===== src/rtl/lz4_shifter_fetch_ctrl.sv =====
// LZ4 shifter fetch controller: requests prefetch words for one block, packs
// them into an 8-byte window, lets the shifter consume 1-4 bytes per cycle,
// and signals block completion once the window is fully drained.
module lz4_shifter_fetch_ctrl #(
    parameter int unsigned WCNT_W = 16
) (
    input  logic              clk,
    input  logic              rst,
    input  logic              start,
    input  logic [WCNT_W-1:0] total_words,
    input  logic [1:0]        tail_bytes,
    output logic              pref_rd,
    input  logic [31:0]       pref_data,
    input  logic              pref_valid,
    output logic              last_3dwords,
    output logic [31:0]       win_data,
    output logic [3:0]        win_bytes,
    input  logic              consume,
    input  logic [2:0]        consume_len,
    output logic              busy,
    output logic              done,
    output logic              err
);

    typedef enum logic [1:0] {
        IDLE  = 2'd0,
        RUN   = 2'd1,
        DRAIN = 2'd2
    } state_t;

    state_t            state;
    logic [WCNT_W-1:0] words_left;
    logic [1:0]        tail;
    logic [63:0]       win;

    logic              accept;
    logic              final_word;
    logic [2:0]        app_len;
    logic              legal;
    logic              illegal;
    logic [2:0]        cut_len;
    logic [31:0]       byte_mask;
    logic [3:0]        ins_pos;
    logic [63:0]       win_nxt;
    logic [3:0]        wb_nxt;

    // Status decode from registered state only
    always_comb begin
        busy         = (state != IDLE);
        pref_rd      = (state == RUN) && (words_left != '0) && (win_bytes <= 4'd4);
        last_3dwords = (state == RUN) && (words_left != '0) && (words_left <= WCNT_W'(3));
        win_data     = win[31:0];
    end

    // Window next-state: drop consumed bytes, append accepted bytes on top
    always_comb begin
        accept     = pref_rd & pref_valid;
        final_word = accept && (words_left == WCNT_W'(1));

        app_len = 3'd0;
        if (accept) begin
            if (final_word && (tail != 2'd0)) begin
                app_len = {1'b0, tail};
            end else begin
                app_len = 3'd4;
            end
        end

        legal   = busy && consume && (consume_len != 3'd0) && (consume_len <= 3'd4)
                  && ({1'b0, consume_len} <= win_bytes);
        illegal = busy && consume && !legal;
        cut_len = legal ? consume_len : 3'd0;

        case (app_len)
            3'd1:    byte_mask = 32'h0000_00FF;
            3'd2:    byte_mask = 32'h0000_FFFF;
            3'd3:    byte_mask = 32'h00FF_FFFF;
            3'd4:    byte_mask = 32'hFFFF_FFFF;
            default: byte_mask = 32'h0000_0000;
        endcase

        ins_pos = win_bytes - {1'b0, cut_len};
        win_nxt = (win >> {cut_len, 3'b000})
                | ({32'h0, pref_data & byte_mask} << {ins_pos, 3'b000});
        wb_nxt  = ins_pos + {1'b0, app_len};
    end

    // Control FSM, word counter, window and flag registers
    always_ff @(posedge clk or posedge rst) begin
        if (rst) begin
            state      <= IDLE;
            words_left <= '0;
            tail       <= 2'd0;
            win        <= 64'h0;
            win_bytes  <= 4'd0;
            done       <= 1'b0;
            err        <= 1'b0;
        end else begin
            done      <= 1'b0;
            win       <= win_nxt;
            win_bytes <= wb_nxt;
            if (illegal) begin
                err <= 1'b1;
            end
            case (state)
                IDLE: begin
                    if (start) begin
                        words_left <= total_words;
                        tail       <= tail_bytes;
                        err        <= 1'b0;
                        if (total_words == '0) begin
                            done <= 1'b1;
                        end else begin
                            state <= RUN;
                        end
                    end
                end
                RUN: begin
                    if (accept) begin
                        words_left <= words_left - WCNT_W'(1);
                        if (final_word) begin
                            state <= DRAIN;
                        end
                    end
                end
                DRAIN: begin
                    if (win_bytes == 4'd0) begin
                        done  <= 1'b1;
                        state <= IDLE;
                    end
                end
                default: state <= IDLE;
            endcase
        end
    end

endmodule

===== config.mk =====
export PLATFORM = ihp-sg13g2
export DESIGN_NAME = lz4_shifter_fetch_ctrl
export DESIGN_NICKNAME = d
export VERILOG_FILES = /design/src/rtl/lz4_shifter_fetch_ctrl.sv
export SDC_FILE = /design/constraint.sdc
export NUM_CORES = 1
export LEC_CHECK = 0
export BUFFER_PORTS_ARGS = -buffer_cell sg13g2_buf_2
export CAP_MARGIN = 30
export CORE_UTILIZATION = 54
export CTS_CLUSTER_DIAMETER = 100
export DETAILED_ROUTE_END_ITERATION = 8
export PLACE_DENSITY_LB_ADDON = 0.05
export SLEW_MARGIN = 25
export SYNTH_ARGS = -nofsm -noshare
export SYNTH_HDL_FRONTEND = slang
export SYNTH_SLANG_ARGS = --single-unit

===== constraint.sdc =====
create_clock -name clk -period 1.75 [get_ports clk]
set_input_delay 0.175 -clock clk [delete_from_list [all_inputs] [get_ports clk]]
set_output_delay 0.175 -clock clk [all_outputs]
set_load 0.1 [all_outputs]

==> impl_metrics.json, run 1 <==
{
  "clk_path_buf_depth": 2,
  "io_pins": 99,
  "rows": 39,
  "leakage_uw": 0.577,
  "hold_start": "total_words[0]",
  "finalWorstSetupSlack_ps": -30.9,
  "maxSlewViolCount": 0,
  "cts-buffers-inserted": 17,
  "grt_overflow": 0,
  "grt_pass1_wl_mm": 48.8,
  "totalWireLength_mm": 31.7,
  "setup_viol": 1,
  "tap_cells": 0,
  "dieArea_um2": 35200,
  "whs_path_depth": 3,
  "place_hpwl_mm": 24.5,
  "vias_per_cell": 6.95,
  "first_iter_violations": 468,
  "synth_top_area_cell": "dfrbpq_1",
  "clk_pin_slew_ps": 30,
  "globalplace.congestion": 0.527,
  "worst_setup_path_start_kind": "flip-flop",
  "synth.top_cell.area_share": 0.351,
  "fin_crit_ps": 1780,
  "clock_latency_ps": 300,
  "skew_ps": 4.32,
  "cpPeakStageDelay_ps": 190,
  "cap_viol_max_count": 0,
  "core_um2": 22400,
  "power_uw": 11700,
  "place_area_um2": 13500,
  "worst_setup_path_end_kind": "flip-flop",
  "cp_max_fo": 6,
  "syn-num-nets": 869,
  "status": "finished with violations",
  "first_global_vias": 6953,
  "wl_metal4_mm": 2.21,
  "ys_seq_elements": 90,
  "dieHeight_um": 188,
  "synthFlopType": "dfrbpq_1",
  "wl_metal2_mm": 15.9,
  "area_growth_pct": 17.5,
  "vias": 7009,
  "fin_nets": 1054,
  "root_buffer": "buf_8",
  "slew_headroom": 0.874,
  "instances_no_fill": 1009,
  "dp_cells": 948,
  "pre_cts_ws_ps": -151,
  "worstPathRequired_ps": 1930,
  "critPathLaunch": "state[1]$_DFFE_PP0P_",
  "drc": 0,
  "critPathKind": "flip-flop to flip-flop",
  "fin_area_um2": 14800,
  "drive_gt1_frac": 0.200,
  "chipWidth_um": 188,
  "yosys_warnings": 1,
  "clock.fmax_mhz": 562,
  "synth_cell_type_count": 39,
  "ys_seq_area_frac": 0.351,
  "whs_ps": 56.2,
  "cts_sinks": 90,
  "synthTopCellsByArea": "dfrbpq_1 (35%), mux2_1 (13%), nand3_1 (5.9%), a22oi_1 (4.5%), o21ai_1 (3.8%)",
  "fin_crit_sh": 1.02,
  "reg2reg_from": "state[1]$_DFFE_PP0P_",
  "drv_fanout": 1,
  "cts.htree.levels": 4,
  "crit_chain": "o21ai_1 -> buf_4 -> nor3_2 -> buf_2 -> nand3_1 -> buf_8 -> buf_1 -> buf_2 -> buf_8 -> mux2_2 -> mux2_2 -> a22oi_1 -> nand2_1",
  "slowest_stage": "dfrbpq_2",
  "worstHoldEndpoint": "words_left[0]$_DFFE_PP0P_",
  "ant_nets": 0,
  "hold_buffers": 0,
  "io_buffers": 98,
  "grt_max_degree": 17,
  "ir_drop_uv": 19000,
  "reg2reg_depth": 13,
  "avgSynthCellArea_um2": 15.5,
  "grtUsageTotal": 0.119,
  "violations": "max-fanout violations, negative setup slack",
  "cp.arrival_ps": 1960,
  "rrSetupSlack_ps": -30,
  "diodes": 0,
  "netlist_area_um2": 12600,
  "avgRoutedWirePerCell_um": 31.4,
  "rsz0062_at_grt": "true",
  "firstDrtPassIters": 5,
  "power.density_nw_per_um2": 794,
  "hp-class": "input pin to flip-flop",
  "grt_antenna_before_repair": 0,
  "hold_viol_final": 0,
  "worst_slew_pin_slew_ps": 315,
  "final_cell_mix": "buf_1 (139), buf_2 (118), mux2_1 (90), dfrbpq_1 (84), nand3_1 (82)",
  "initial_core_util": 0.561,
  "syn_inst": 811,
  "dr_wl_metal3_mm": 13.6,
  "cts_tree": "built",
  "final_common_cell": "buf_1",
  "worstReg2RegEnd": "win[5]$_DFF_PP0_"
}
flip-flops by register name (all words and copies together), names as in the netlist:
name        cells
win            64
words_left     16
win_bytes       4
state           2
tail            2
done            1
err             1
layer usage:
metal,part of all wire,up-vias,global-route usage
Metal3,0.43,353,0.181
Metal1,-,3370,-
Metal5,0.0014,-,0
Metal4,0.070,6,0.00327
Metal2,0.50,3280,0.307
power by group:
| part | internal, uW | switching, uW |
|---|---|---|
| sequential | 3900 | 508 |
| combinational | 1980 | 3200 |
| clock | 1440 | 697 |
| total | 7320 | 4410 |
cell usage after synthesis, types with 2 or more instances:
cell type  count
o21ai_1       52
nor4_2         4
a21oi_1       29
inv_1         17
a22oi_1       52
buf_8         16
buf_1         54
nand3b_1      14
mux4_1         8
buf_4         17
nor3_1        15
nand4_1       17
and3_1         2
nand2b_1      30
nand2_2        3
xnor2_1        5
a221oi_1       4
mux2_1        91
dfrbpq_1      90
nor2_2         4
and4_1        10
nor3_2         4
buf_2         18
or2_1          5
or3_1          2
and2_1        13
nor4_1         6
nand3_1       82
a21o_1        20
mux2_2         4
a21oi_2        6
nand2_1       62
nor2_1        30
nor2b_1       20
worst max path at each step:
stage	to	slack [ps]	cells past startpoint
3_5_place_dp	win[19]$_DFF_PP0_	-150	7
2_1_floorplan	win[22]$_DFF_PP0_	90	11
6_report	win[5]$_DFF_PP0_	-30	13
5_1_grt	win[5]$_DFF_PP0_	-100	13
4_1_cts	win[32]$_DFF_PP0_	0.2	12
3_3_place_gp	win[28]$_DFF_PP0_	-30	10
worst max-delay path, delay by kind of cell, from the launching register on:
| kind | cells | cell delay (ps) |
|---|---|---|
| AND/OR/NAND/NOR | 3 | 330 |
| buffers and inverters | 6 | 590 |
| multiplexers | 2 | 310 |
| flip-flops | 1 | 190 |
| AO/OA/AOI/OAI | 2 | 240 |
final cells by class:
| class | count | area [um^2] |
|---|---|---|
| clock buffer | 26 | 815 |
| sequential | 90 | 4420 |
| fill | 1159 | 7660 |
| timing repair buffer | 271 | 2490 |
| clock inverter | 6 | 32.7 |
| inverter | 18 | 102 |
| multi-input combinational | 598 | 6910 |
logic make-up after synthesis:
kind of cell	synth area share
multiplexers	0.162
XOR/XNOR	0.00693
flip-flops	0.351
AND/OR/NAND/NOR	0.242
AO/OA/AOI/OAI	0.136
buffers and inverters	0.102
repair_timing:
item	4_1_cts	5_1_grt
cloned	0	0
gates resized for setup	2	20
pin swaps	2	18
setup buffers	3	27
hold endpoints to repair	0	0
setup endpoints to repair	19	62
stage by stage:
step | TNS, ps | utilization
3_5_place_dp | -2130 | 0.603
2_1_floorplan | 0 | -
6_report | -30.9 | 0.659
3_3_place_gp | -131 | 0.603
5_1_grt | -879 | 0.659
4_1_cts | 0 | 0.643
Power figures use the tool's default switching activity.
==> run 2: changes to the inputs <==
Settings changed: CORE_UTILIZATION 54 to 62.
Clock period 1.75 ns to 2.1 ns, I/O delays scaled along.
==> run 2 against run 1 <==
  * The flow finishes with violations (max-fanout violations)
  * Routed wire length is 4.7% lower
  * Cell count fell by 8.2%
  * Count of clock-buffer cells in the layout down 9
  * Maximum frequency is 6.4% lower
  * Non-clock buffer count shrank 74
  * Sequential share of layout area up 2.0 points
  * Cell area fell by 6.4%
  * Utilization is 3.7 points higher
  * Critical path depth fell by 5
  * Register-to-register slack improved by 230 ps
  * Via count shrank 2.0%
==> impl_metrics.json, run 2 (synthesis results as in run 1) <==
{
  "largest_reg_flops": 64,
  "post_cts_resized": 0,
  "cts_setup_buffers": 0,
  "totalWireLength_mm": 30.2,
  "place_hpwl_mm": 23.0,
  "cts_tree": "built",
  "hold_start": "total_words[0]",
  "slew_headroom": 0.843,
  "maxSlewViolCount": 0,
  "routed.top_layer": "Metal5",
  "leakage_uw": 0.471,
  "grt_overflow": 0,
  "worst_setup_path_start_kind": "flip-flop",
  "drive_gt1_frac": 0.173,
  "clock.fmax_mhz": 525,
  "globalplace.congestion": 0.540,
  "fin_setup_tns_ps": 0,
  "cap_viol_max_count": 0,
  "clock_latency_ps": 300,
  "violations": "max-fanout violations",
  "crit_family": "simple AND/OR/NAND/NOR gates",
  "ant_nets": 0,
  "worstHoldEndpoint": "words_left[0]$_DFFE_PP0P_",
  "cp_max_fo": 8,
  "initial_core_util": 0.633,
  "diodes": 0,
  "clk_pin_slew_ps": 30,
  "fin_crit_ps": 1900,
  "fin_crit_sh": 0.906,
  "io_buffers": 98,
  "power.density_nw_per_um2": 682,
  "final_common_cell": "buf_2",
  "final_cell_mix": "buf_2 (111), mux2_1 (91), dfrbpq_1 (90), buf_1 (83), nand3_1 (82)",
  "path_buf_inv": 2,
  "dr_wl_metal3_mm": 13.2,
  "ir_drop_uv": 5480,
  "grt_antenna_before_repair": 0,
  "rows": 37,
  "hold_buffers": 0,
  "grt_pass1_wl_mm": 47.0,
  "hold_viol_final": 0,
  "dieArea_um2": 31500,
  "wl_metal2_mm": 14.5,
  "worst_setup_path_end_kind": "flip-flop",
  "hp-class": "input pin to flip-flop",
  "whs_path_depth": 3,
  "slowest_stage": "dfrbpq_1",
  "area_growth_pct": 9.99,
  "chipWidth_um": 177,
  "worstReg2RegEnd": "win[2]$_DFF_PP0_",
  "drc": 0,
  "firstDrtPassIters": 5,
  "grt_max_degree": 17,
  "first_global_vias": 6701,
  "cp.arrival_ps": 2080,
  "fin_util": 0.696,
  "rsz0062_at_grt": "false",
  "max_flop_register": "win",
  "rrSetupSlack_ps": 200,
  "dieHeight_um": 177,
  "reg2reg_from": "state[0]$_DFFE_PP0P_",
  "status": "finished with violations",
  "fin_nets": 980,
  "crit_chain": "o21ai_1 -> nor3_2 -> nand2_2 -> and2_1 -> buf_2 -> nor3_2 -> buf_2 -> a21o_1",
  "setup_viol": 0,
  "cts_sinks": 90,
  "io_pins": 99,
  "avgRoutedWirePerCell_um": 32.6,
  "worst_slew_pin_slew_ps": 395,
  "cts.htree.levels": 4,
  "reg2reg_depth": 8,
  "critPathKind": "flip-flop to flip-flop",
  "tap_cells": 0,
  "first_iter_violations": 694,
  "cpPeakStageDelay_ps": 250,
  "drv_fanout": 1,
  "core_um2": 19900,
  "vias": 6869,
  "vias_per_cell": 7.42,
  "wl_metal4_mm": 2.50,
  "reg.largest.list": "win (64), words_left (16), win_bytes (4)",
  "skew_ps": 4.24,
  "clk_path_buf_depth": 2,
  "root_buffer": "buf_8",
  "fillCellCount": 951,
  "worstPathRequired_ps": 2280,
  "grtUsageTotal": 0.131,
  "cts-buffers-inserted": 17
}
[run 2: changes by cell type in the layout (fill, tap and decap cells not counted), sizes merged]
cell,delta
buf,-83
[run 2: routing by layer]
layer,track usage,up-vias
Metal5,0,-
Metal4,0.00373,10
Metal3,0.200,427
Metal2,0.333,3230
Metal1,-,3202
[run 2: layout make-up]
type,instances,area (um^2),share of cell area
Multi-Input combinational cell,598,6890,0.498
Sequential cell,90,4410,0.319
Timing Repair Buffer,197,1650,0.120
Clock buffer,17,749,0.0542
Inverter,18,99.8,0.00722
Clock inverter,6,32.7,0.00236
[run 2: worst max path at each step]
stage	start	end	slack [ps]	cells past startpoint
CTS	win_bytes[0]$_DFF_PP0_	win[11]$_DFF_PP0_	250	8
detailed placement	consume_len[0]	win[12]$_DFF_PP0_	210	12
floorplan	rst	done$_DFF_PP0_	130	1
global route	state[0]$_DFFE_PP0P_	win[21]$_DFF_PP0_	80	8
finish	state[0]$_DFFE_PP0P_	win[2]$_DFF_PP0_	200	8
global placement	consume_len[0]	win[14]$_DFF_PP0_	230	12
[run 2: where the power goes]
group	total (uW)	internal [uW]	switching [uW]
combinational	4050	1450	2600
sequential	3670	3240	423
clock	1710	1150	562
[run 2: metrics by stage]
stage / area (um^2) / instances / hold WS, ps / worst slack, ps / total power [uW]
4_1_cts: 13800 / 926 / 81.9 / 250 / 9390
6_report: 13800 / 926 / 91.7 / 196 / 9430
3_3_place_gp: 13000 / 903 / 279 / 227 / 7580
3_5_place_dp: 13000 / 903 / 284 / 207 / 7660
2_1_floorplan: 12600 / 811 / 279 / 127 / 7000
5_1_grt: 13800 / 926 / 87.6 / 84.4 / 9830
[run 2: worst reg2reg max path, delay by kind of cell, from the launching register on]
family | cells | stage delay [ps]
buf+inv | 2 | 390
simple gates | 4 | 770
compound gates | 2 | 370
flops | 1 | 250
